===== config.mk =====
export PLATFORM = ihp-sg13g2
export DESIGN_NAME = game_sequencer
export DESIGN_NICKNAME = d
export VERILOG_FILES = /design/src/rtl/game_sequencer.sv
export SDC_FILE = /design/constraint.sdc
export NUM_CORES = 1
export LEC_CHECK = 0
export ABC_AREA = 1
export BUFFER_PORTS_ARGS = -buffer_cell sg13g2_buf_4
export CORE_MARGIN = 20
export CORE_UTILIZATION = 32
export CTS_BUF_LIST = sg13g2_buf_8
export CTS_CLUSTER_SIZE = 7
export DETAILED_ROUTE_END_ITERATION = 10
export PLACE_DENSITY = 0.57
export SLEW_MARGIN = 15
export SYNTH_ARGS = -nofsm -noshare
export SYNTH_HDL_FRONTEND = slang
export SYNTH_SLANG_ARGS = --single-unit

===== constraint.sdc =====
create_clock -name clk -period 1.2 [get_ports clk]
set_input_delay 0.06 -clock clk [delete_from_list [all_inputs] [get_ports clk]]
set_output_delay 0.06 -clock clk [all_outputs]
set_load 0.02 [all_outputs]

===== src/rtl/game_sequencer.sv =====
// Breakout game-flow controller: serve/play/pause/over/won sequencing, brick mask,
// lives and a saturating 4-digit BCD score fed from a pending-points counter.
module game_sequencer #(
    parameter int unsigned NUM_BRICKS   = 6,
    parameter int unsigned LIVES_INIT   = 3,
    parameter int unsigned BRICK_POINTS = 1,
    parameter int unsigned SERVE_FRAMES = 60
) (
    input  logic                  clk,
    input  logic                  rst,
    input  logic                  frame_tick,
    input  logic                  launch,
    input  logic                  pause,
    input  logic [NUM_BRICKS-1:0] brick_hit,
    input  logic                  ball_lost,
    output logic [2:0]            state,
    output logic                  ball_park,
    output logic                  ball_run,
    output logic [NUM_BRICKS-1:0] brick_alive,
    output logic [3:0]            lives,
    output logic [3:0]            thous,
    output logic [3:0]            huns,
    output logic [3:0]            tens,
    output logic [3:0]            ones
);
    localparam int unsigned MaxPoints = NUM_BRICKS * BRICK_POINTS;
    localparam int unsigned PendW     = $clog2(MaxPoints + 2);
    localparam int unsigned CntW      = $clog2(NUM_BRICKS + 1);

    typedef enum logic [2:0] {
        StIdle   = 3'd0,
        StServe  = 3'd1,
        StPlay   = 3'd2,
        StPaused = 3'd3,
        StOver   = 3'd4,
        StWon    = 3'd5
    } state_e;

    state_e                state_q, state_d;
    logic [7:0]            serve_q, serve_d;
    logic [NUM_BRICKS-1:0] alive_q, alive_d;
    logic [3:0]            lives_q, lives_d;
    logic                  launch_q;
    logic [PendW-1:0]      pending_q, pending_d, pts_add;
    logic [3:0]            thous_q, huns_q, tens_q, ones_q;
    logic [3:0]            thous_d, huns_d, tens_d, ones_d;
    logic [CntW-1:0]       hit_cnt;
    logic                  launch_rise, new_game, score_max;

    assign launch_rise = launch & ~launch_q;
    assign score_max   = (thous_q == 4'd9) && (huns_q == 4'd9) &&
                         (tens_q == 4'd9) && (ones_q == 4'd9);

    // Count only hits on bricks that are still alive.
    always_comb begin
        hit_cnt = '0;
        for (int i = 0; i < NUM_BRICKS; i++) begin
            hit_cnt = hit_cnt + CntW'(brick_hit[i] & alive_q[i]);
        end
    end

    always_comb begin
        state_d  = state_q;
        serve_d  = serve_q;
        alive_d  = alive_q;
        lives_d  = lives_q;
        pts_add  = '0;
        new_game = 1'b0;
        case (state_q)
            StIdle: begin
                if (launch_rise) begin
                    state_d = StServe;
                    serve_d = 8'(SERVE_FRAMES);
                end
            end
            StServe: begin
                if (frame_tick && !pause) begin
                    if (serve_q == 8'd1) state_d = StPlay;
                    else                 serve_d = serve_q - 8'd1;
                end
            end
            StPlay: begin
                if (pause) begin
                    state_d = StPaused;
                end else begin
                    alive_d = alive_q & ~brick_hit;
                    pts_add = PendW'(hit_cnt) * PendW'(BRICK_POINTS);
                    // Clearing the last brick wins even if the ball is lost in the same cycle.
                    if (alive_d == '0) begin
                        state_d = StWon;
                    end else if (ball_lost) begin
                        lives_d = lives_q - 4'd1;
                        if (lives_q == 4'd1) begin
                            state_d = StOver;
                        end else begin
                            state_d = StServe;
                            serve_d = 8'(SERVE_FRAMES);
                        end
                    end
                end
            end
            StPaused: begin
                if (!pause) state_d = StPlay;
            end
            StOver, StWon: begin
                if (launch_rise) begin
                    state_d  = StIdle;
                    alive_d  = '1;
                    lives_d  = 4'(LIVES_INIT);
                    new_game = 1'b1;
                end
            end
            default: state_d = StIdle;
        endcase
    end

    always_comb begin
        thous_d   = thous_q;
        huns_d    = huns_q;
        tens_d    = tens_q;
        ones_d    = ones_q;
        pending_d = pending_q;
        if (new_game) begin
            thous_d   = 4'd0;
            huns_d    = 4'd0;
            tens_d    = 4'd0;
            ones_d    = 4'd0;
            pending_d = '0;
        end else begin
            if (score_max) begin
                pending_d = '0;
            end else if (pending_q != '0) begin
                pending_d = pending_q - PendW'(1);
                if (ones_q != 4'd9) begin
                    ones_d = ones_q + 4'd1;
                end else begin
                    ones_d = 4'd0;
                    if (tens_q != 4'd9) begin
                        tens_d = tens_q + 4'd1;
                    end else begin
                        tens_d = 4'd0;
                        if (huns_q != 4'd9) begin
                            huns_d = huns_q + 4'd1;
                        end else begin
                            huns_d  = 4'd0;
                            thous_d = thous_q + 4'd1;
                        end
                    end
                end
            end
            pending_d = pending_d + pts_add;
        end
    end

    always_ff @(posedge clk or posedge rst) begin
        if (rst) begin
            state_q   <= StIdle;
            serve_q   <= '0;
            alive_q   <= '1;
            lives_q   <= 4'(LIVES_INIT);
            launch_q  <= 1'b1;
            pending_q <= '0;
            thous_q   <= 4'd0;
            huns_q    <= 4'd0;
            tens_q    <= 4'd0;
            ones_q    <= 4'd0;
        end else begin
            state_q   <= state_d;
            serve_q   <= serve_d;
            alive_q   <= alive_d;
            lives_q   <= lives_d;
            launch_q  <= launch;
            pending_q <= pending_d;
            thous_q   <= thous_d;
            huns_q    <= huns_d;
            tens_q    <= tens_d;
            ones_q    <= ones_d;
        end
    end

    assign state       = state_q;
    assign ball_park   = (state_q == StIdle) || (state_q == StServe) ||
                         (state_q == StOver) || (state_q == StWon);
    assign ball_run    = (state_q == StPlay);
    assign brick_alive = alive_q;
    assign lives       = lives_q;
    assign thous       = thous_q;
    assign huns        = huns_q;
    assign tens        = tens_q;
    assign ones        = ones_q;

endmodule


==> results of run 1 <==
-- cells by family after synthesis --
family                    Yosys count  synth area share (%)
xor gates and xnor gates            6                  1.97
and+or+nand+nor                   159                  32.8
DFF                                41                  45.4
buffers and inverters              65                  8.73
AOI/OAI and AO/OA                  52                  11.1
-- state kept, by name (all words and copies together) (netlist names) --
name / count
huns: 4
serve_q: 8
ones: 4
tens: 4
pending_q: 3
state: 3
brick_alive: 6
thous: 4
launch_q: 1
lives: 4
-- repair_timing --
item / in CTS / in global routing
hold endpoints to repair: 0 / 0
setup buffers: 9 / 18
setup endpoints to repair: 21 / 39
hold buffers: 0 / 0
resized for setup: 16 / 51
pin swaps: 5 / 33
-- worst reg2reg max path, stage by stage, from the launching register on --
cell and delay, ps:
dfrbpq_2 180, inv_2 30, nand4_1 150, nor2b_1 110, nand4_1 160, buf_1 110, buf_1 70, buf_1 70
buf_1 60, nand2_1 30, nor2_1 40, xor2_1 120, nor2_1 100, nor2_2 40
-- placed cells by master (no fill, tap or decap) --
cell type	n
buf_1	113
buf_4	42
inv_1	40
nand2_1	28
nand2_2	25
inv_2	24
nor2_2	24
nand3_1	23
dfrbpq_1	23
nor2_1	20
o21ai_1	20
dfrbpq_2	18
buf_8	16
a21oi_1	14
buf_2	14
a21oi_2	13
nor3_2	9
nor3_1	6
inv_4	6
nand2b_1	5
nand3b_1	5
nand4_1	3
nor2b_1	3
xor2_1	3
nor4_2	3
xnor2_1	3
nor4_1	2
and2_1	2
a21o_1	2
a22oi_1	2
a221oi_1	1
nor2b_2	1
-- final cells by class --
cell class,instances,area (um2),area share [%]
multi-input cells,217,2220,33.4
clock buffers,9,212,3.19
clock inverters,7,38.1,0.572
flip-flops and latches,41,2040,30.7
inverters,63,419,6.30
repair buffers,176,1720,25.9
-- metrics by stage --
| step | utilization (%) | worst slack [ps] | hold WS [ps] | cells |
|---|---|---|---|---|
| finish | 50.1 | -196 | 82.9 | 513 |
| detailed placement | 44.9 | -142 | 263 | 477 |
| CTS | 47.9 | -153 | 77.7 | 502 |
| global route | 50.1 | -343 | 75.4 | 513 |
| global placement | 44.9 | -116 | 258 | 477 |
| floorplan | - | -68.7 | 111 | 323 |
-- report_power, final --
| part | internal, mW | switching, mW |
|---|---|---|
| Clock | 0.569 | 0.387 |
| Combinational | 1.33 | 1.53 |
| Sequential | 2.49 | 0.173 |
-- metal layers --
metal   track usage, %  up-vias  wire length, um
Metal1               -     1444                -
Metal2            13.8     1112             5520
Metal3            7.75       37             3680
Metal4          0.0934        2              193
Metal5               0        -                1
-- how the worst max path moves through the flow --
stage                              start           end  slack, ps  cells past startpoint
after floorplan           brick_alive[1]  pending_q[2]        -70                     15
after global placement    brick_alive[0]  pending_q[1]       -120                     14
after detailed placement  brick_alive[0]  pending_q[2]       -140                     15
after CTS                 brick_alive[0]  pending_q[2]       -150                     17
after global routing      brick_alive[1]  pending_q[2]       -340                     16
final                            ones[1]  pending_q[2]       -200                     13
==> impl_metrics.ini, run 1 <==
[routing]
first_pass_iters = 4
drc = 0
wirelength_um = 9400
vias = 2595
drtIter0Drc = 111
wl_per_cell_um = 18.3
ant_nets = 0
via_per_inst = 5.06

[floorplanning]
io_pins = 43
dieArea_mm2 = 0.0248
rows = 30
taps = 0
core_mm2 = 0.0133
initial_core_util_pct = 33.3
die_h_um = 158
die_w_um = 158

[synthesis]
yosysTopAreaCellShare_pct = 45.4
ys_seq_area_share_pct = 45.4
ys.flop_type = dfrbpq_1
synth_nets = 335
yosysWarnings = 1
synthTopCellsByArea = dfrbpq_1, inv_1, nand2_1, a21oi_1, nand3_1
synthCells = 323
yosysTopAreaCell = dfrbpq_1
synth.most_common_cell = inv_1
synth.avg_cell_area_um2 = 13.7
synth_common_cells = inv_1, dfrbpq_1, nand2_1
ys_ff_latch = 41
syn-cell-area_mm2 = 0.00443
ys_types = 28

[place]
place_area_mm2 = 0.00597
port_buffers = 42
hpwlAfterDp_um = 7290
gp_congestion = 0.470

[timing]
rsz0062_at_grt = true
drv_fanout = 0
setup_tns_ps = -2390
worst_pin_slew_ps = 236
slew_violations = 0
post-route-min-period_ps = 1400
hold_viol_final = 0
fmax_mhz = 716
fin_crit_sh_pct = 116
fin_skew_ps = 3.36
setup_viol = 24
fin_ws_ps = -196
max-slew-margin-rel_pct = 90.6

[worst_setup_path]
path_class = flop to flop
timing.rr.end = pending_q[2]
cp-start-kind = flop
cp_max_fo = 2
cp_common_cell = buf_1
rr_startpoint = ones[1]
crit_arrival_ps = 1450
crit_path_cell_trace = inv_2 > nand4_1 > nor2b_1 > nand4_1 > buf_1 > buf_1 > buf_1 > buf_1 > nand2_1 > nor2_1 > xor2_1 > nor2_1 > nor2_2
endpoint_kind = flop
path_delay_family = simple AND/OR/NAND/NOR gates
worst-path-buf-inv = 5
cpPeakStageDelay_ps = 180
cp_data_required_time_ps = 1260
cpMaxStageDelayCell = dfrbpq_2
rrSetupSlack_ps = -200
worst-r2r-cell-count = 13

[global_routing]
grt_pass1_vias = 2559
grt_pass1_wl_um = 14800
antenna_found_initial = 0
groute.usage.overall_pct = 5.23
grt_max_degree = 9
gr-total-overflow = 0

[layout]
n_fill_cell = 795
areaGrowthSynthToFinish_pct = 50.4
final_nets = 520
post_route_cells_drive_above_1_share_pct = 38.0
diodes = 0
design_area_mm2 = 0.00666

[clocking]
cts_tree = built
insertion_delay_ps = 170
cts_max_level = 3
clock_sinks = 41
clockBufferDepth = 2
ctsRootBufferMaster = buf_8
cts_buffers = 9
cts.clk_slew.worst_paths_ps = 30

[min_path]
min_from = launch
whs_path_depth = 3
hold_path_class = input pin to flop
holdPathEnd = launch_q

[power]
cellPowerDensity_mw_per_mm2 = 973
p_leak_nw = 456
peakVddDrop_mv = 12.3
total_power_mw = 6.48

[run_status]
violations = setup timing
status = finished with violations

[flow_run]
drv_cap = 0
(Power assumes the default switching activity.)
==> run 2: changes to the inputs <==
--- a/config.mk
+++ b/config.mk
@@ -7,11 +7,13 @@
 export LEC_CHECK = 0
 export ABC_AREA = 1
 export BUFFER_PORTS_ARGS = -buffer_cell sg13g2_buf_4
+export CORE_ASPECT_RATIO = 1.2
 export CORE_MARGIN = 20
 export CORE_UTILIZATION = 32
 export CTS_BUF_LIST = sg13g2_buf_8
 export CTS_CLUSTER_SIZE = 7
 export DETAILED_ROUTE_END_ITERATION = 10
+export GPL_TIMING_DRIVEN = 0
 export PLACE_DENSITY = 0.57
 export SLEW_MARGIN = 15
 export SYNTH_ARGS = -nofsm -noshare
==> run 2 against run 1 <==
  * The run still ends with setup timing unresolved
  * Die area grew 0.16%
  * Sequential share of layout area is 2.7 points higher
  * Power down 4.0%
  * Largest power group is now registers
  * Critical path depth stayed put
  * Count of clock-buffer cells in the layout is the same
  * Clock power is essentially flat
  * Clock skew is essentially flat
==> impl_metrics.ini, run 2 (same netlist as run 1, synthesis figures left out) <==
[run_status]
status = finished with violations
violations = setup timing

[worst_setup_path]
cp_max_fo = 7
rrSetupSlack_ps = -220
cp_data_required_time_ps = 1250
cpPeakStageDelay_ps = 190
timing.rr.end = tens[3]
rr_startpoint = state[1]
worst-r2r-cell-count = 13
worst-path-buf-inv = 5
endpoint_kind = flop
cp_common_cell = nor2_2
crit_path_cell_trace = buf_1 > nor2_2 > inv_2 > nor2_2 > buf_8 > nor2_2 > nor2_2 > buf_1 > buf_1 > nand3_1 > nor2_2 > o21ai_1 > a21oi_1
cp-start-kind = flop
path_class = flop to flop
cpMaxStageDelayCell = dfrbpq_2
path_delay_family = simple AND/OR/NAND/NOR gates
crit_arrival_ps = 1470

[timing]
hold_viol_final = 0
fin_ws_ps = -218
rsz0062_at_grt = true
fin_skew_ps = 3.34
fmax_mhz = 705
fin_crit_sh_pct = 118
max-slew-margin-rel_pct = 90.2
post-route-min-period_ps = 1420
drv_fanout = 0
setup_viol = 24
worst_pin_slew_ps = 246
slew_violations = 0

[layout]
diodes = 0
layout_common_cells = buf_1, buf_4, inv_1
areaGrowthSynthToFinish_pct = 38.2
post_route_cells_drive_above_1_share_pct = 42.2
largest_register_ffs = 8
fin_cells = 448
top_register = serve_q
final_nets = 455
layout_commonest_cell = buf_1

[floorplanning]
io_pins = 43
rows = 33
initial_core_util_pct = 33.2
core_mm2 = 0.0134
die_h_um = 169
die_w_um = 147
dieArea_mm2 = 0.0249
taps = 0

[clocking]
cts_hold_buf = 0
ctsRootBufferMaster = buf_8
cts_max_level = 3
clock_sinks = 41
clockBufferDepth = 2
cts_tree = built
cts.clk_slew.worst_paths_ps = 30
cts_buffers = 9
insertion_delay_ps = 170

[routing]
drtIter0Drc = 123
ant_nets = 0
vias = 2448
via_per_inst = 5.46
wl_per_cell_um = 21.5
first_pass_iters = 4
wirelength_um = 9650
drc = 0

[global_routing]
grt_pass1_vias = 2382
groute.usage.overall_pct = 5.24
antenna_found_initial = 0
grt_max_degree = 9
gr-total-overflow = 0
grt_pass1_wl_um = 14700

[power]
p_leak_nw = 486
total_power_mw = 6.22
peakVddDrop_mv = 10.4
cellPowerDensity_mw_per_mm2 = 1020

[flow_run]
drv_cap = 0

[min_path]
whs_path_depth = 2
min_from = launch
holdPathEnd = launch_q
hold_path_class = input pin to flop

[place]
gp_congestion = 0.484
hpwlAfterDp_um = 6860
port_buffers = 42
dp.cells = 374
[run 2: worst max path at each step]
stage	start	end	slack (ps)	depth (start not counted)
3_5_place_dp	state[2]	brick_alive[2]	-400	11
5_1_grt	brick_alive[0]	pending_q[1]	-330	14
2_1_floorplan	brick_alive[1]	pending_q[2]	-70	15
3_3_place_gp	state[2]	huns[3]	-290	12
4_1_cts	brick_alive[1]	pending_q[2]	-170	17
6_report	state[1]	tens[3]	-220	13
[run 2: metal layers]
metal | vias to the layer above | track usage, % | routed length [um]
Metal5 | - | 0 | 0
Metal2 | 1103 | 13.8 | 5650
Metal3 | 26 | 7.85 | 3880
Metal1 | 1319 | - | -
Metal4 | 0 | 0 | 111
[run 2: through the flow]
stage          instance area, um2  setup WS, ps  TNS [ps]  hold slack, ps  utilization [%]
2_1_floorplan                4480         -68.7      -393             111                -
3_3_place_gp                 5090          -287    -12200             201             38.1
3_5_place_dp                 5160          -396     -6970             199             38.6
4_1_cts                      5780          -172     -2400            11.2             43.3
5_1_grt                      6120          -333     -5110            9.57             45.8
6_report                     6120          -218     -2220            17.9             45.8
[run 2: worst reg2reg max path, stage by stage, from the launching register on]
cell and delay [ps]:
dfrbpq_2 190, buf_1 80, nor2_2 80, inv_2 40, nor2_2 90, buf_8 110, nor2_2 40, nor2_2 90
buf_1 90, buf_1 70, nand3_1 150, nor2_2 130, o21ai_1 80, a21oi_1 60
[run 2: layout make-up]
cell class | instances | area [um2]
fillers | 839 | 7230
multi-input cells | 217 | 2230
flip-flops and latches | 41 | 2040
repair buffers | 109 | 1150
inverters | 63 | 425
clock buffers | 9 | 212
clock inverters | 7 | 38.1
plain buffers | 2 | 30.8
[run 2: where the power goes]
group	switching [mW]	internal, mW
sequential	0.243	2.49
clock	0.387	0.569
combinational	1.41	1.12
total	2.04	4.17
[run 2: what timing repair did]
action,4_1_cts,5_1_grt
setup endpoints to repair,32,37
resized for setup,29,45
pin swaps,14,36
setup buffers,34,33
==> run 3: changes to the inputs <==
--- a/config.mk
+++ b/config.mk
@@ -14,7 +14,7 @@
 export CTS_CLUSTER_SIZE = 7
 export DETAILED_ROUTE_END_ITERATION = 10
 export GPL_TIMING_DRIVEN = 0
-export PLACE_DENSITY = 0.57
+export PLACE_DENSITY = 0.5
 export SLEW_MARGIN = 15
 export SYNTH_ARGS = -nofsm -noshare
 export SYNTH_HDL_FRONTEND = slang
==> run 3 against run 2 <==
  * The run still ends with setup timing unresolved
  * Count of clock-buffer cells in the layout is the same
  * Clock skew hardly changed
  * Clock power grew 1%
  * Sequential power about the same
  * Setup slack worse by 33 ps
  * Cell count shrank 0.67%
  * Critical path depth rose by 3
  * Fmax down 2.3%
  * Global-route usage increased by 0.14 points
==> impl_metrics.ini, run 3 (same netlist as run 1, synthesis figures left out) <==
[layout]
design_area_mm2 = 0.00623
post_route_cells_drive_above_1_share_pct = 45.2
final_nets = 452
top_register = serve_q
largest_register_ffs = 8
n_fill_cell = 820
layout_commonest_cell = buf_1
multi_input_area_mm2 = 0.00225
seqCellArea_mm2 = 0.00204
diodes = 0
final_util_pct = 46.7
areaGrowthSynthToFinish_pct = 40.7
layout_common_cells = buf_1, buf_4, inv_1

[global_routing]
grt_max_degree = 9
gr-total-overflow = 0
grt_pass1_vias = 2450
groute.usage.overall_pct = 5.38
antenna_found_initial = 0
grt_pass1_wl_um = 15000

[routing]
wl_per_cell_um = 21.8
ant_nets = 0
drc = 0
via_per_inst = 5.53
vias = 2461
drtIter0Drc = 137
first_pass_iters = 4
wirelength_um = 9700

[clocking]
cts_tree = built
cts_max_level = 3
cts_buffers = 9
clockBufferDepth = 2
insertion_delay_ps = 180
cts.clk_slew.worst_paths_ps = 30
cts_hold_buf = 0
clock_sinks = 41
ctsRootBufferMaster = buf_8

[flow_run]
drv_cap = 0

[worst_setup_path]
cp_data_required_time_ps = 1240
rr_startpoint = brick_alive[0]
rrSetupSlack_ps = -250
crit_arrival_ps = 1500
worst-r2r-cell-count = 16
endpoint_kind = flop
cp-start-kind = flop
timing.rr.end = pending_q[1]
path_class = flop to flop
cp_max_fo = 4

[timing]
slew_violations = 0
fin_skew_ps = 2.88
fmax_mhz = 689
rsz0062_at_grt = true
max-slew-margin-rel_pct = 89.6
worst_pin_slew_ps = 261
fin_ws_ps = -252
fin_crit_sh_pct = 121
drv_fanout = 0
hold_viol_final = 0
setup_viol = 23
post-route-min-period_ps = 1450

[power]
total_power_mw = 6.34
peakVddDrop_mv = 8.61
p_leak_nw = 485
cellPowerDensity_mw_per_mm2 = 1020

[floorplanning]
io_pins = 43
initial_core_util_pct = 33.2
die_h_um = 169
taps = 0
dieArea_mm2 = 0.0249
rows = 33
die_w_um = 147
core_mm2 = 0.0134

[min_path]
holdPathEnd = launch_q
min_from = launch
whs_path_depth = 2
hold_path_class = input pin to flop

[place]
gp_congestion = 0.500
pre_cts_ws_ps = -375
port_buffers = 42
hpwlAfterDp_um = 6760
place_area_mm2 = 0.00517

[run_status]
violations = setup timing
status = finished with violations
run 3: changes by cell type in the layout (fill, tap and decap cells not counted), sizes merged:
cell | before | now
buf | 120 | 117
run 3: stage by stage:
| step | cells | hold WS (ps) | TNS (ps) |
|---|---|---|---|
| after floorplan | 323 | 111 | -393 |
| after global placement | 365 | 198 | -14970 |
| after detailed placement | 375 | 199 | -6700 |
| after CTS | 429 | 9.14 | -2170 |
| after global routing | 445 | 11.1 | -5540 |
| final | 445 | 16.6 | -2640 |
run 3: timing repair:
action,CTS,global route
setup endpoints to repair,33,37
resized for setup,46,45
setup buffers,43,22
pin swaps,28,43
run 3: area by class of cell:
class	instances	area share (%)
Clock buffer	9	3.41
Sequential cell	41	32.8
Buffer	2	0.495
Multi-Input combinational cell	217	36.2
Clock inverter	7	0.612
Timing Repair Buffer	106	19.7
Inverter	63	6.81
run 3: critical path, cell delays in order, from the launching register on:
cell,delay [ps]
dfrbpq_2,200
nor2_2,60
nand2_2,80
nand2_2,60
buf_1,70
nand2_1,40
nand3_1,50
nand3_1,120
nand3_1,80
buf_1,80
nand2_2,50
nor2_2,80
inv_2,40
nor2_2,90
buf_1,100
nor2_2,40
nor3_2,90
run 3: per-layer routing:
metal   GRT usage [%]  share of wire (%)  vias to the layer above  wire [um]
Metal5              0                  0                        -          0
Metal4              0                1.4                        0        135
Metal3           8.26                 41                       37       4000
Metal2           13.9                 57                     1111       5570
Metal1              -                  -                     1313          -
run 3: power by group:
group | switching, mW | internal, mW | total (mW)
Sequential | 0.235 | 2.49 | 2.73
Combinational | 1.45 | 1.20 | 2.65
Clock | 0.398 | 0.569 | 0.967
Total | 2.08 | 4.26 | 6.34
run 3: worst max-delay path by stage:
stage | end | start
after floorplan | pending_q[2] | brick_alive[1]
after CTS | pending_q[1] | brick_alive[1]
after global placement | thous[2] | ones[1]
final | pending_q[1] | brick_alive[0]
after global routing | pending_q[1] | brick_alive[0]
after detailed placement | brick_alive[2] | state[2]
